$ cat src/rtl/mux_scan_ctrl.sv
// Sequencer for a 4:1 mux: steps sel 0..3, holds each code SETTLE_CYCLES, samples mux_out into a 4-bit word.
// Optional continuous-scan input `cont` is enabled by defining MUX_SCAN_CONT_EN.
module mux_scan_ctrl #(
    parameter int SETTLE_CYCLES = 2,
    parameter int CNT_W         = 4
) (
    input  logic       clk,
    input  logic       rst_n,
    input  logic       start,
`ifdef MUX_SCAN_CONT_EN
    input  logic       cont,
`endif
    output logic       busy,
    output logic [1:0] sel,
    input  logic       mux_out,
    output logic [3:0] data,
    output logic       valid
);

    typedef enum logic [1:0] {IDLE, SETTLE, DONE} state_t;

    localparam logic [CNT_W-1:0] CNT_LAST = CNT_W'(SETTLE_CYCLES - 1);

    state_t           state;
    logic [CNT_W-1:0] cnt;
    logic [2:0]       shadow;
    logic             cont_now;

`ifdef MUX_SCAN_CONT_EN
    assign cont_now = cont;
`else
    assign cont_now = 1'b0;
`endif

    always_ff @(posedge clk or negedge rst_n) begin
        if (!rst_n) begin
            state  <= IDLE;
            cnt    <= '0;
            shadow <= '0;
            sel    <= '0;
            busy   <= 1'b0;
            data   <= '0;
            valid  <= 1'b0;
        end else begin
            case (state)
                IDLE: begin
                    valid <= 1'b0;
                    busy  <= 1'b0;
                    sel   <= '0;
                    if (start) begin
                        state <= SETTLE;
                        cnt   <= '0;
                        busy  <= 1'b1;
                    end
                end
                SETTLE: begin
                    valid <= 1'b0;
                    if (cnt == CNT_LAST) begin
                        cnt <= '0;
                        if (sel != 2'd3) begin
                            shadow[sel] <= mux_out;
                            sel         <= sel + 2'd1;
                        end else begin
                            data  <= {mux_out, shadow};
                            valid <= 1'b1;
                            // Continuous mode restarts at sel=0 without passing through DONE/IDLE
                            if (cont_now) begin
                                sel <= '0;
                            end else begin
                                state <= DONE;
                            end
                        end
                    end else begin
                        cnt <= cnt + CNT_W'(1);
                    end
                end
                DONE: begin
                    state <= IDLE;
                    valid <= 1'b0;
                    busy  <= 1'b0;
                    sel   <= '0;
                end
                default: begin
                    state <= IDLE;
                end
            endcase
        end
    end

endmodule

$ cat config.mk
export PLATFORM = ihp-sg13g2
export DESIGN_NAME = mux_scan_ctrl
export DESIGN_NICKNAME = d
export VERILOG_FILES = /design/src/rtl/mux_scan_ctrl.sv
export SDC_FILE = /design/constraint.sdc
export NUM_CORES = 1
export LEC_CHECK = 0
export BUFFER_PORTS_ARGS = -buffer_cell sg13g2_buf_2
export CAP_MARGIN = 20
export CORE_AREA = 25 25 88 91
export CTS_BUF_LIST = sg13g2_buf_4 sg13g2_buf_8
export CTS_CLUSTER_SIZE = 7
export DETAILED_ROUTE_END_ITERATION = 16
export DIE_AREA = 0 0 113 116
export PLACE_DENSITY = 0.64
export SYNTH_ARGS = -nofsm -noshare
export SYNTH_HDL_FRONTEND = slang
export SYNTH_SLANG_ARGS = --single-unit
$ cat constraint.sdc
create_clock -name clk -period 1 [get_ports clk]
set_input_delay 0 -clock clk [delete_from_list [all_inputs] [get_ports clk]]
set_output_delay 0 -clock clk [all_outputs]
set_load 0.02 [all_outputs]
==> impl_metrics.prom, run 1 <==
# TYPE chip_impl_metric gauge
chip_impl_metric{name="timing.max_cap.violations",unit=""} 0
chip_impl_metric{name="clk_pin_slew_worst_paths",unit="ns"} 0.04
chip_impl_metric{name="power.share.switching",unit="%"} 27.3
chip_impl_metric{name="worst_clock_skew",unit="ns"} 0.00329
chip_impl_metric{name="metal3RoutedLength",unit="um"} 1050
chip_impl_metric{name="syn_area",unit="mm^2"} 0.00147
chip_impl_metric{name="hold_viol",unit=""} 0
chip_impl_info{name="crit-reg2reg-launch",value="cnt[3]"} 1
chip_impl_metric{name="seq_pwr_share",unit="%"} 54.7
chip_impl_metric{name="synth_seq_area_share",unit="%"} 56.5
chip_impl_info{name="critPathCaptureType",value="register"} 1
chip_impl_metric{name="netlist-cell-type-count",unit=""} 21
chip_impl_metric{name="pre_cts_ws",unit="ns"} 0.0116
chip_impl_metric{name="timing.final.max_slew_violations",unit=""} 0
chip_impl_metric{name="vias_per_cell",unit=""} 5.90
chip_impl_metric{name="syn_area_per_cell",unit="um^2"} 19.4
chip_impl_metric{name="num_antenna_cells",unit=""} 0
chip_impl_metric{name="worst_skew_pair.late_latency",unit="ns"} 0.19
chip_impl_metric{name="global_route.overflow_total",unit=""} 0
chip_impl_metric{name="iter_0_drt_violations",unit=""} 58
chip_impl_metric{name="fin_crit_sh",unit="%"} 90.8
chip_impl_metric{name="period_needed",unit="ns"} 0.908
chip_impl_metric{name="number_of_global_route_vias_before_repair",unit=""} 623
chip_impl_info{name="criticalPathCategory",value="reg2reg"} 1
chip_impl_metric{name="power.ir.vdd_worst",unit="mV"} 6.39
chip_impl_info{name="clockRootBuffer",value="buf_4"} 1
chip_impl_metric{name="metal4_length",unit="um"} 33
chip_impl_info{name="holdPathEnd",value="busy"} 1
chip_impl_metric{name="pin_count_of_the_biggest_net_entering_global_routing",unit=""} 9
chip_impl_metric{name="required",unit="ns"} 1.07
chip_impl_metric{name="maxSlewHeadroom",unit="%"} 90.4
chip_impl_info{name="rr_endpoint",value="shadow[0]"} 1
chip_impl_metric{name="timing.reg2reg.setup_slack",unit="ns"} 0.09
chip_impl_metric{name="holdPathStages",unit=""} 3
chip_impl_metric{name="synthesis.instances",unit=""} 76
chip_impl_metric{name="final_setup_fails",unit=""} 0
chip_impl_metric{name="finalWeightedCongestion",unit=""} 0.491
chip_impl_metric{name="drt_wl_total",unit="um"} 2420
chip_impl_metric{name="worstPathMaxFanout",unit=""} 6
chip_impl_metric{name="antenna_found_initial",unit=""} 0
chip_impl_metric{name="r2r_cells",unit=""} 3
chip_impl_info{name="tritoncts",value="done"} 1
chip_impl_info{name="yosys.area.top_type",value="dfrbpq_1"} 1
chip_impl_metric{name="wirelength_metal2",unit="um"} 1340
chip_impl_metric{name="num-nets-final",unit=""} 108
chip_impl_metric{name="area_growth",unit="%"} 18.1
chip_impl_metric{name="num_vias",unit=""} 619
chip_impl_metric{name="pwr-share-comb",unit="%"} 32.1
chip_impl_metric{name="antenna_violating_nets_left",unit=""} 0
chip_impl_metric{name="max_freq",unit="GHz"} 1.10
chip_impl_metric{name="leakagePower",unit="nW"} 150
chip_impl_metric{name="drt-pass1-iter-count",unit=""} 4
chip_impl_metric{name="layout_setup_ws",unit="ns"} 0.0920
chip_impl_metric{name="dieHeight",unit="um"} 116
chip_impl_metric{name="cts-buffers-inserted",unit=""} 5
chip_impl_metric{name="cp_data_arrival_time",unit="ns"} 0.98
chip_impl_metric{name="initial_core_util",unit="%"} 36.7
chip_impl_metric{name="final_layout_size_suffix_gt1_share",unit="%"} 20.0
chip_impl_metric{name="groute.usage.overall",unit="%"} 2.86
chip_impl_metric{name="design.portCount",unit=""} 12
chip_impl_metric{name="synth.yosys.warnings",unit=""} 1
chip_impl_metric{name="tapcell.inserted",unit=""} 0
chip_impl_metric{name="placement.io_buffers",unit=""} 11
chip_impl_metric{name="core_area",unit="mm^2"} 0.00401
chip_impl_info{name="synthMostInstantiatedCell",value="dfrbpq_1"} 1
chip_impl_metric{name="setup_tns",unit="ns"} 0
chip_impl_info{name="yosys-top-cells-area",value="dfrbpq_1 57%, mux2_1 11%, o21ai_1 4.9%"} 1
chip_impl_metric{name="drc",unit=""} 0
chip_impl_metric{name="synth_seq_cells",unit=""} 17
chip_impl_metric{name="drv_fanout",unit=""} 0
chip_impl_metric{name="dpl_hpwl",unit="um"} 1840
chip_impl_metric{name="die_outline_area",unit="mm^2"} 0.0131
chip_impl_metric{name="p_sw",unit="mW"} 0.726
chip_impl_info{name="holdCritStartpoint",value="start"} 1
chip_impl_info{name="synthFlopType",value="dfrbpq_1"} 1
chip_impl_metric{name="clock_tree.htree_level_count",unit=""} 2
chip_impl_metric{name="cts-root-to-sink-buffers",unit=""} 2
chip_impl_metric{name="cts_sinks",unit=""} 17
chip_impl_metric{name="worst_slew_pin_slew",unit="ns"} 0.242
chip_impl_info{name="synth_top_cells_by_count",value="17 x dfrbpq_1, 9 x mux2_1, 8 x o21ai_1"} 1
chip_impl_metric{name="wire_per_inst",unit="um"} 23.0
chip_impl_metric{name="fp.dieW",unit="um"} 113
chip_impl_metric{name="internal_power",unit="mW"} 1.93
chip_impl_info{name="status",value="complete, no violations"} 1
chip_impl_metric{name="share_of_power_burned_in_the_clock_network",unit="%"} 13.2
chip_impl_info{name="cp-start-kind",value="register"} 1
chip_impl_metric{name="grt_pass1_wl",unit="um"} 3940
chip_impl_metric{name="count_of_standard_cell_rows",unit=""} 17
chip_impl_metric{name="pwr_density_cell",unit="mW/mm^2"} 1530
chip_impl_metric{name="syn-num-nets",unit=""} 80
chip_impl_metric{name="yosys.area.top_type_share",unit="%"} 56.5
chip_impl_info{name="setup_repair_after_global_routing_missed_its_margin",value="no"} 1
chip_impl_info{name="worst_hold_path_type",value="in2reg"} 1
worst max-delay path, stage by stage, from the launching register on:
cell      delay [ns]
dfrbpq_1        0.21
or2_1           0.18
nor4_1          0.21
mux2_1          0.20
per-stage QoR:
stage          area, um^2  total power [mW]  util (%)  hold WS [ns]  cells
6_report             1740              2.66      43.4       0.00392    105
2_1_floorplan        1470              2.05         -        0.0970     76
4_1_cts              1730              2.68      43.2       0.00257    104
3_3_place_gp         1630              2.30      40.5         0.183     95
3_5_place_dp         1630              2.32      40.5         0.186     95
5_1_grt              1740              2.84      43.4       0.00313    105
power groups by stage:
stage | sequential (mW) | combinational [mW] | clock, mW
global placement | 1.46 | 0.840 | 0
CTS | 1.46 | 0.860 | 0.362
global route | 1.49 | 0.957 | 0.394
floorplan | 1.52 | 0.528 | 0
detailed placement | 1.47 | 0.853 | 0
finish | 1.46 | 0.854 | 0.352
layer usage:
| layer | vias to the layer above | share of wire, % | track usage [%] |
|---|---|---|---|
| Metal5 | - | 0 | 0 |
| Metal3 | 8 | 43 | 4.26 |
| Metal4 | 0 | 1.4 | 0 |
| Metal1 | 340 | - | - |
| Metal2 | 271 | 55 | 7.52 |
layout make-up:
type / instances / area [um^2]
clock buffers: 5 / 72.6
clock inverters: 3 / 16.3
fillers: 247 / 2270
inverters: 3 / 16.3
multi-input cells: 53 / 595
flip-flops and latches: 17 / 833
repair buffers: 24 / 207
layout by cell type (no fill, tap or decap):
cell           instances
nor4_1                 5
o21ai_1                8
nand2b_1               4
dlygate4sd3_1          1
inv_1                  6
a21oi_1                2
nor2b_1                1
and2_1                 3
nor3_1                 2
dfrbpq_1              17
buf_4                  5
nand3_1                4
or3_1                  1
nand2b_2               2
nand2_1                2
or2_1                  4
buf_2                 13
nor4_2                 1
mux2_1                 9
a22oi_1                1
nor2_1                 3
a21o_1                 1
buf_1                 10
kinds of logic (layout without fill, tap and decap cells):
group                  count (synthesis)  after routing  synth area share, %
and+or+nand+nor                       32             32                 21.6
DFF                                   17             17                 56.5
AOI/OAI and AO/OA                     12             12                 7.76
muxes                                  9              9                 11.1
buffers and inverters                  6             35                 3.08
sequential cells by signal, summed over array words and instances (netlist names):
| signal | cells |
|---|---|
| sel | 2 |
| data | 4 |
| busy | 1 |
| shadow | 3 |
| valid | 1 |
| state | 2 |
| cnt | 4 |
how the worst max path moves through the flow:
stage	startpoint	end	slack [ns]	depth (start not counted)
2_1_floorplan	cnt[1]	data[0]	0.06	3
3_3_place_gp	cnt[3]	data[3]	0.05	3
3_5_place_dp	cnt[3]	data[0]	0.01	3
4_1_cts	cnt[3]	data[3]	0.004	3
5_1_grt	cnt[3]	shadow[0]	0.02	3
6_report	cnt[3]	shadow[0]	0.09	3
timing repair:
item                                    in CTS  in global routing
endpoints found under the hold margin        1                  0
endpoints found under the setup margin       0                  4
hold buffers                                 1                  0
setup buffers                                0                  1
gates resized for setup                      0                  0
Power figures use the tool's default switching activity.
==> run 2, diff against run 1 <==
REMOVE_ABC_BUFFERS = 1   (was not set)
==> run 2 against run 1 <==
Against the previous run:
- design area is 0.73% higher
- die area stayed put
- worst hold slack better by 0.0031 ns
- first-iteration DRC count is 12% lower
- largest power group unchanged
- global-route usage is 0.16 points lower
- sequential power hardly changed
- register-to-register slack worse by 0.04 ns
- clock skew hardly changed
==> impl_metrics.prom, run 2 (same netlist as run 1, synthesis figures left out) <==
# TYPE chip_impl_metric gauge
chip_impl_metric{name="cp_data_arrival_time",unit="ns"} 1.01
chip_impl_metric{name="fp.dieW",unit="um"} 113
chip_impl_info{name="layout_commonest_cell",value="dfrbpq_1"} 1
chip_impl_info{name="cp-start-kind",value="register"} 1
chip_impl_metric{name="pwr_density_cell",unit="mW/mm^2"} 1530
chip_impl_metric{name="worstPathMaxFanout",unit=""} 7
chip_impl_metric{name="holdBufCountCts",unit=""} 0
chip_impl_metric{name="tightest_hold_margin",unit="ns"} 0.00698
chip_impl_info{name="clockRootBuffer",value="buf_4"} 1
chip_impl_metric{name="finalWeightedCongestion",unit=""} 0.477
chip_impl_metric{name="fin_crit_sh",unit="%"} 94.7
chip_impl_metric{name="hold_viol",unit=""} 0
chip_impl_metric{name="vias_per_cell",unit=""} 5.91
chip_impl_metric{name="clock_tree.htree_level_count",unit=""} 2
chip_impl_metric{name="place_area",unit="mm^2"} 0.00165
chip_impl_metric{name="timing.critical_path.buf_inv",unit=""} 1
chip_impl_metric{name="worst_slew_pin_slew",unit="ns"} 0.220
chip_impl_metric{name="area_growth",unit="%"} 19.0
chip_impl_metric{name="num_antenna_cells",unit=""} 0
chip_impl_metric{name="fillCellCount",unit=""} 256
chip_impl_metric{name="seq_area",unit="um^2"} 833
chip_impl_metric{name="die_outline_area",unit="mm^2"} 0.0131
chip_impl_metric{name="worst_clock_skew",unit="ns"} 0.00288
chip_impl_metric{name="number_of_global_route_vias_before_repair",unit=""} 669
chip_impl_metric{name="drt_wl_total",unit="um"} 2450
chip_impl_metric{name="wire_per_inst",unit="um"} 22.6
chip_impl_info{name="critPathCaptureType",value="register"} 1
chip_impl_metric{name="dpl_hpwl",unit="um"} 1890
chip_impl_metric{name="timing.reg2reg.setup_slack",unit="ns"} 0.05
chip_impl_metric{name="drt-pass1-iter-count",unit=""} 4
chip_impl_metric{name="num_vias",unit=""} 638
chip_impl_metric{name="r2r_cells",unit=""} 4
chip_impl_info{name="timing.critical_path.cells",value="nand2b_2 > buf_1 > nor3_1 > mux2_1"} 1
chip_impl_info{name="critical_path.slowest_cell",value="mux2_1"} 1
chip_impl_metric{name="worst_skew_pair.late_latency",unit="ns"} 0.18
chip_impl_metric{name="final_layout_size_suffix_gt1_share",unit="%"} 19.4
chip_impl_metric{name="required",unit="ns"} 1.07
chip_impl_metric{name="num-nets-final",unit=""} 111
chip_impl_metric{name="multi_input_comb_area",unit="um^2"} 595
chip_impl_metric{name="maxSlewHeadroom",unit="%"} 91.2
chip_impl_metric{name="cts-root-to-sink-buffers",unit=""} 2
chip_impl_metric{name="count_of_standard_cell_rows",unit=""} 17
chip_impl_metric{name="metal4_usage",unit="%"} 0
chip_impl_info{name="tritoncts",value="done"} 1
chip_impl_metric{name="global_route.overflow_total",unit=""} 0
chip_impl_metric{name="initial_core_util",unit="%"} 36.7
chip_impl_metric{name="core_area",unit="mm^2"} 0.00401
chip_impl_metric{name="final_setup_fails",unit=""} 0
chip_impl_metric{name="tapcell.inserted",unit=""} 0
chip_impl_metric{name="period_needed",unit="ns"} 0.947
chip_impl_metric{name="setup_tns",unit="ns"} 0
chip_impl_metric{name="iter_0_drt_violations",unit=""} 51
chip_impl_info{name="grt_busiest_layer",value="Metal2"} 1
chip_impl_info{name="rr_endpoint",value="sel[0]"} 1
chip_impl_info{name="status",value="complete, no violations"} 1
chip_impl_info{name="worst_hold_path_type",value="in2async"} 1
chip_impl_metric{name="grt_use_metal2",unit="%"} 6.12
chip_impl_info{name="final_cell_mix",value="17 x dfrbpq_1, 14 x buf_1, 13 x buf_2"} 1
chip_impl_metric{name="power.ir.vdd_worst",unit="mV"} 8.97
chip_impl_metric{name="cts_sinks",unit=""} 17
chip_impl_metric{name="stdcell_area",unit="mm^2"} 0.00175
chip_impl_metric{name="gr-usage-metal3",unit="%"} 4.79
chip_impl_metric{name="antenna_violating_nets_left",unit=""} 0
chip_impl_metric{name="critical_path.max_stage_delay",unit="ns"} 0.20
chip_impl_metric{name="drc",unit=""} 0
chip_impl_metric{name="antenna_found_initial",unit=""} 0
chip_impl_metric{name="grt_pass1_wl",unit="um"} 3780
chip_impl_metric{name="drv_fanout",unit=""} 0
chip_impl_metric{name="timing.max_cap.violations",unit=""} 0
chip_impl_info{name="top_regs",value="cnt x4, data x4, shadow x3"} 1
chip_impl_metric{name="placement.io_buffers",unit=""} 11
chip_impl_metric{name="groute.usage.overall",unit="%"} 2.70
chip_impl_metric{name="dieHeight",unit="um"} 116
chip_impl_metric{name="leakagePower",unit="nW"} 147
chip_impl_metric{name="pin_count_of_the_biggest_net_entering_global_routing",unit=""} 9
chip_impl_metric{name="design.portCount",unit=""} 12
chip_impl_metric{name="final_util",unit="%"} 43.7
chip_impl_metric{name="clk_pin_slew_worst_paths",unit="ns"} 0.04
chip_impl_metric{name="timing.final.max_slew_violations",unit=""} 0
chip_impl_info{name="criticalPathCategory",value="reg2reg"} 1
chip_impl_info{name="path_delay_family",value="simple AND/OR/NAND/NOR gates"} 1
chip_impl_info{name="setup_repair_after_global_routing_missed_its_margin",value="no"} 1
chip_impl_info{name="crit-reg2reg-launch",value="cnt[1]"} 1
chip_impl_metric{name="max_freq",unit="GHz"} 1.06
chip_impl_metric{name="cts-buffers-inserted",unit=""} 5
==> run 2: cell types whose count changed in the layout (fill, tap and decap cells not counted) <==
cell,change
buf_1,+4
dlygate4sd3_1,-1
==> run 2: layout make-up <==
| type | instances | share of cell area [%] |
|---|---|---|
| Clock buffer | 5 | 4.14 |
| Clock inverter | 3 | 0.932 |
| Inverter | 3 | 0.932 |
| Multi-Input combinational cell | 53 | 34.0 |
| Sequential cell | 17 | 47.5 |
| Timing Repair Buffer | 27 | 12.5 |
==> run 2: through the flow <==
step                instances  worst slack, ns  power, mW
floorplan                  73           0.0429       2.02
global placement           98           0.0805       2.32
CTS                       106           0.0482       2.71
finish                    108           0.0527       2.68
global route              108          0.00984       2.84
detailed placement         98           0.0572       2.34
==> run 2: worst max-delay path by stage <==
stage / from / to / slack [ns] / depth (start not counted)
after global routing: cnt[1] / sel[0] / 0.01 / 4
final: cnt[1] / sel[0] / 0.05 / 4
after global placement: cnt[1] / data[3] / 0.08 / 3
after detailed placement: cnt[1] / data[1] / 0.06 / 3
after CTS: cnt[1] / data[1] / 0.05 / 3
after floorplan: state[1] / data[0] / 0.04 / 3
==> run 2: power by group <==
group          total (mW)  switching (mW)  internal, mW
Combinational       0.901           0.468         0.433
Sequential           1.43           0.110          1.32
Clock               0.350           0.157         0.192
Total                2.68           0.735          1.95
==> run 2: timing repair <==
action / 4_1_cts / 5_1_grt
setup endpoints to repair: 0 / 3
setup buffers: 0 / 2
resized for setup: 0 / 0
==> run 2: worst reg2reg max path: cells and delay by family (launching register included) <==
family        cells  stage delay, ns
buf+inv           1            0.12
flops             1            0.18
mux               1            0.20
simple gates      2            0.34
==> run 2: routing by layer <==
layer,wire length (um),vias to the layer above,share of wire [%]
Metal1,-,345,-
Metal2,1280,284,53
Metal3,1080,9,44
Metal4,76,0,3.1
Metal5,0,-,0
==> run 3, diff against run 2 <==
CELL_PAD_IN_SITES_DETAIL_PLACEMENT = 0   (was not set)
CELL_PAD_IN_SITES_GLOBAL_PLACEMENT = 1   (was not set)
PLACE_DENSITY = 0.75   (was 0.64)
==> run 3 against run 2 <==
Against the previous run:
- clock skew grew 0.0014 ns
- setup slack lost 0.014 ns
- sequential share of layout area shrank 0.098 points
- worst hold slack gained 0.018 ns
- non-clock buffer count shrank 2
- total power shrank 0.68%
- critical path depth is the same
- fmax shrank 1.5%
- critical endpoint is now data[1]
- largest cell class unchanged
- largest power group unchanged
- highest routed layer unchanged
==> impl_metrics.prom, run 3 (same netlist as run 1, synthesis figures left out) <==
# TYPE chip_impl_metric gauge
chip_impl_metric{name="finalWeightedCongestion",unit=""} 0.504
chip_impl_metric{name="timing.max_cap.violations",unit=""} 0
chip_impl_info{name="holdCritStartpoint",value="mux_out"} 1
chip_impl_metric{name="place_area",unit="mm^2"} 0.00162
chip_impl_metric{name="fin_crit_sh",unit="%"} 96.2
chip_impl_metric{name="power.ir.vdd_worst",unit="mV"} 8.52
chip_impl_metric{name="antenna_violating_nets_left",unit=""} 0
chip_impl_metric{name="required",unit="ns"} 1.07
chip_impl_metric{name="num_antenna_cells",unit=""} 0
chip_impl_metric{name="groute.usage.overall",unit="%"} 2.86
chip_impl_metric{name="drc",unit=""} 0
chip_impl_metric{name="die_outline_area",unit="mm^2"} 0.0131
chip_impl_info{name="crit-reg2reg-launch",value="cnt[2]"} 1
chip_impl_metric{name="worst_clock_skew",unit="ns"} 0.00431
chip_impl_metric{name="worst_skew_pair.late_latency",unit="ns"} 0.19
chip_impl_metric{name="final_setup_fails",unit=""} 0
chip_impl_metric{name="global_route.overflow_total",unit=""} 0
chip_impl_info{name="worst_setup_path_startpoint",value="cnt[2]"} 1
chip_impl_metric{name="maxSlewHeadroom",unit="%"} 91.3
chip_impl_metric{name="drt-pass1-iter-count",unit=""} 4
chip_impl_metric{name="final_layout_size_suffix_gt1_share",unit="%"} 19.8
chip_impl_metric{name="period_needed",unit="ns"} 0.962
chip_impl_info{name="layout_commonest_cell",value="dfrbpq_1"} 1
chip_impl_metric{name="vias_per_cell",unit=""} 5.92
chip_impl_metric{name="dpl_hpwl",unit="um"} 1830
chip_impl_info{name="tritoncts",value="done"} 1
chip_impl_metric{name="fillCellCount",unit=""} 240
chip_impl_metric{name="drv_fanout",unit=""} 0
chip_impl_info{name="critPathCaptureType",value="register"} 1
chip_impl_metric{name="design_power_total",unit="mW"} 2.67
chip_impl_metric{name="num-nets-final",unit=""} 109
chip_impl_metric{name="count_of_standard_cell_rows",unit=""} 17
chip_impl_metric{name="clk_pin_slew_worst_paths",unit="ns"} 0.04
chip_impl_metric{name="tightest_hold_margin",unit="ns"} 0.0246
chip_impl_metric{name="num_vias",unit=""} 627
chip_impl_metric{name="drt_wl_total",unit="um"} 2400
chip_impl_info{name="worst_hold_path_type",value="in2reg"} 1
chip_impl_metric{name="antenna_found_initial",unit=""} 0
chip_impl_metric{name="area_growth",unit="%"} 19.2
chip_impl_metric{name="core_area",unit="mm^2"} 0.00401
chip_impl_metric{name="wire_per_inst",unit="um"} 22.7
chip_impl_metric{name="design.portCount",unit=""} 12
chip_impl_metric{name="pwr_density_cell",unit="mW/mm^2"} 1520
chip_impl_metric{name="dpl.cell_count",unit=""} 95
chip_impl_metric{name="hold_viol",unit=""} 0
chip_impl_metric{name="dieHeight",unit="um"} 116
chip_impl_metric{name="grt_pass1_wl",unit="um"} 3920
chip_impl_metric{name="max_freq",unit="GHz"} 1.04
chip_impl_info{name="critical_path.slowest_cell",value="dfrbpq_1"} 1
chip_impl_metric{name="cts-buffers-inserted",unit=""} 5
chip_impl_metric{name="worstPathMaxFanout",unit=""} 7
chip_impl_info{name="criticalPathCategory",value="reg2reg"} 1
chip_impl_info{name="status",value="complete, no violations"} 1
chip_impl_metric{name="tapcell.inserted",unit=""} 0
chip_impl_metric{name="cp_data_arrival_time",unit="ns"} 1.03
chip_impl_metric{name="critical_path.max_stage_delay",unit="ns"} 0.21
chip_impl_metric{name="finalNonFillerCells",unit=""} 106
chip_impl_metric{name="placement.io_buffers",unit=""} 11
chip_impl_metric{name="cts-root-to-sink-buffers",unit=""} 2
chip_impl_metric{name="fp.dieW",unit="um"} 113
chip_impl_info{name="setup_repair_after_global_routing_missed_its_margin",value="yes"} 1
chip_impl_info{name="final_cell_mix",value="17 x dfrbpq_1, 12 x buf_2, 11 x buf_1"} 1
chip_impl_metric{name="clock_tree.htree_level_count",unit=""} 2
chip_impl_info{name="clockRootBuffer",value="buf_4"} 1
chip_impl_metric{name="initial_core_util",unit="%"} 36.7
chip_impl_info{name="top_regs",value="cnt x4, data x4, shadow x3"} 1
chip_impl_info{name="cp-start-kind",value="register"} 1
chip_impl_metric{name="stdcell_area",unit="mm^2"} 0.00176
chip_impl_metric{name="leakagePower",unit="nW"} 151
chip_impl_metric{name="timing.final.max_slew_violations",unit=""} 0
chip_impl_metric{name="worst_slew_pin_slew",unit="ns"} 0.217
chip_impl_metric{name="iter_0_drt_violations",unit=""} 54
chip_impl_info{name="timing.critical_path.cells",value="or2_2 > nor4_2 > buf_2 > mux2_1"} 1
chip_impl_metric{name="number_of_global_route_vias_before_repair",unit=""} 636
chip_impl_metric{name="pin_count_of_the_biggest_net_entering_global_routing",unit=""} 9
chip_impl_metric{name="cts_sinks",unit=""} 17
-- run 3: worst paths after layout --
kind / end / cells after the start / slack [ns]
min in group asynchronous: sel[1] / 2 / 0.34
worst max-delay path: data[1] / 4 / 0.04
worst max register to register: data[1] / 4 / 0.04
worst min register to register: valid / 2 / 0.31
max in group asynchronous: cnt[1] / 3 / 0.38
worst min-delay path: data[3] / 2 / 0.02
-- run 3: per-layer routing --
metal   up-vias  routed length [um]  track usage, %
Metal1      338                   -               -
Metal2      283                1190            6.79
Metal3        6                1180            4.84
Metal4        0                  34               0
Metal5        -                   0               0
-- run 3: power by group --
group	total [mW]	internal [mW]	switching, mW
Clock	0.358	0.192	0.166
Combinational	0.863	0.422	0.441
Sequential	1.44	1.32	0.121
Total	2.67	1.94	0.727
-- run 3: final cells by class --
| cell class | count | area [um^2] | share of cell area, % |
|---|---|---|---|
| Inverter | 3 | 16.3 | 0.930 |
| Multi-Input combinational cell | 53 | 597 | 34.0 |
| Clock buffer | 5 | 72.6 | 4.13 |
| Timing Repair Buffer | 25 | 221 | 12.6 |
| Sequential cell | 17 | 833 | 47.4 |
| Clock inverter | 3 | 16.3 | 0.930 |
-- run 3: critical path, delay by kind of cell (launching register included) --
kind                   cells  cell delay (ns)
buffers and inverters      1             0.14
flip-flops                 1             0.21
multiplexers               1             0.17
AND/OR/NAND/NOR            2             0.33
-- run 3: what timing repair did --
| item | in CTS | in global routing |
|---|---|---|
| resized for setup | 0 | 1 |
| setup buffers | 0 | 1 |
| gates cloned | 0 | 0 |
| pin swaps | 1 | 1 |
| hold buffers | 2 | 0 |
| endpoints found under the setup margin | 4 | 5 |
| endpoints found under the hold margin | 2 | 0 |
-- run 3: metrics by stage --
step	worst slack, ns	TNS, ns	util [%]
global route	-0.0111	-0.0141	43.8
CTS	0.0274	0	43.5
finish	0.0384	0	43.8
floorplan	0.0429	0	-
global placement	0.0373	0	40.5
detailed placement	-0.00740	-0.00740	40.5
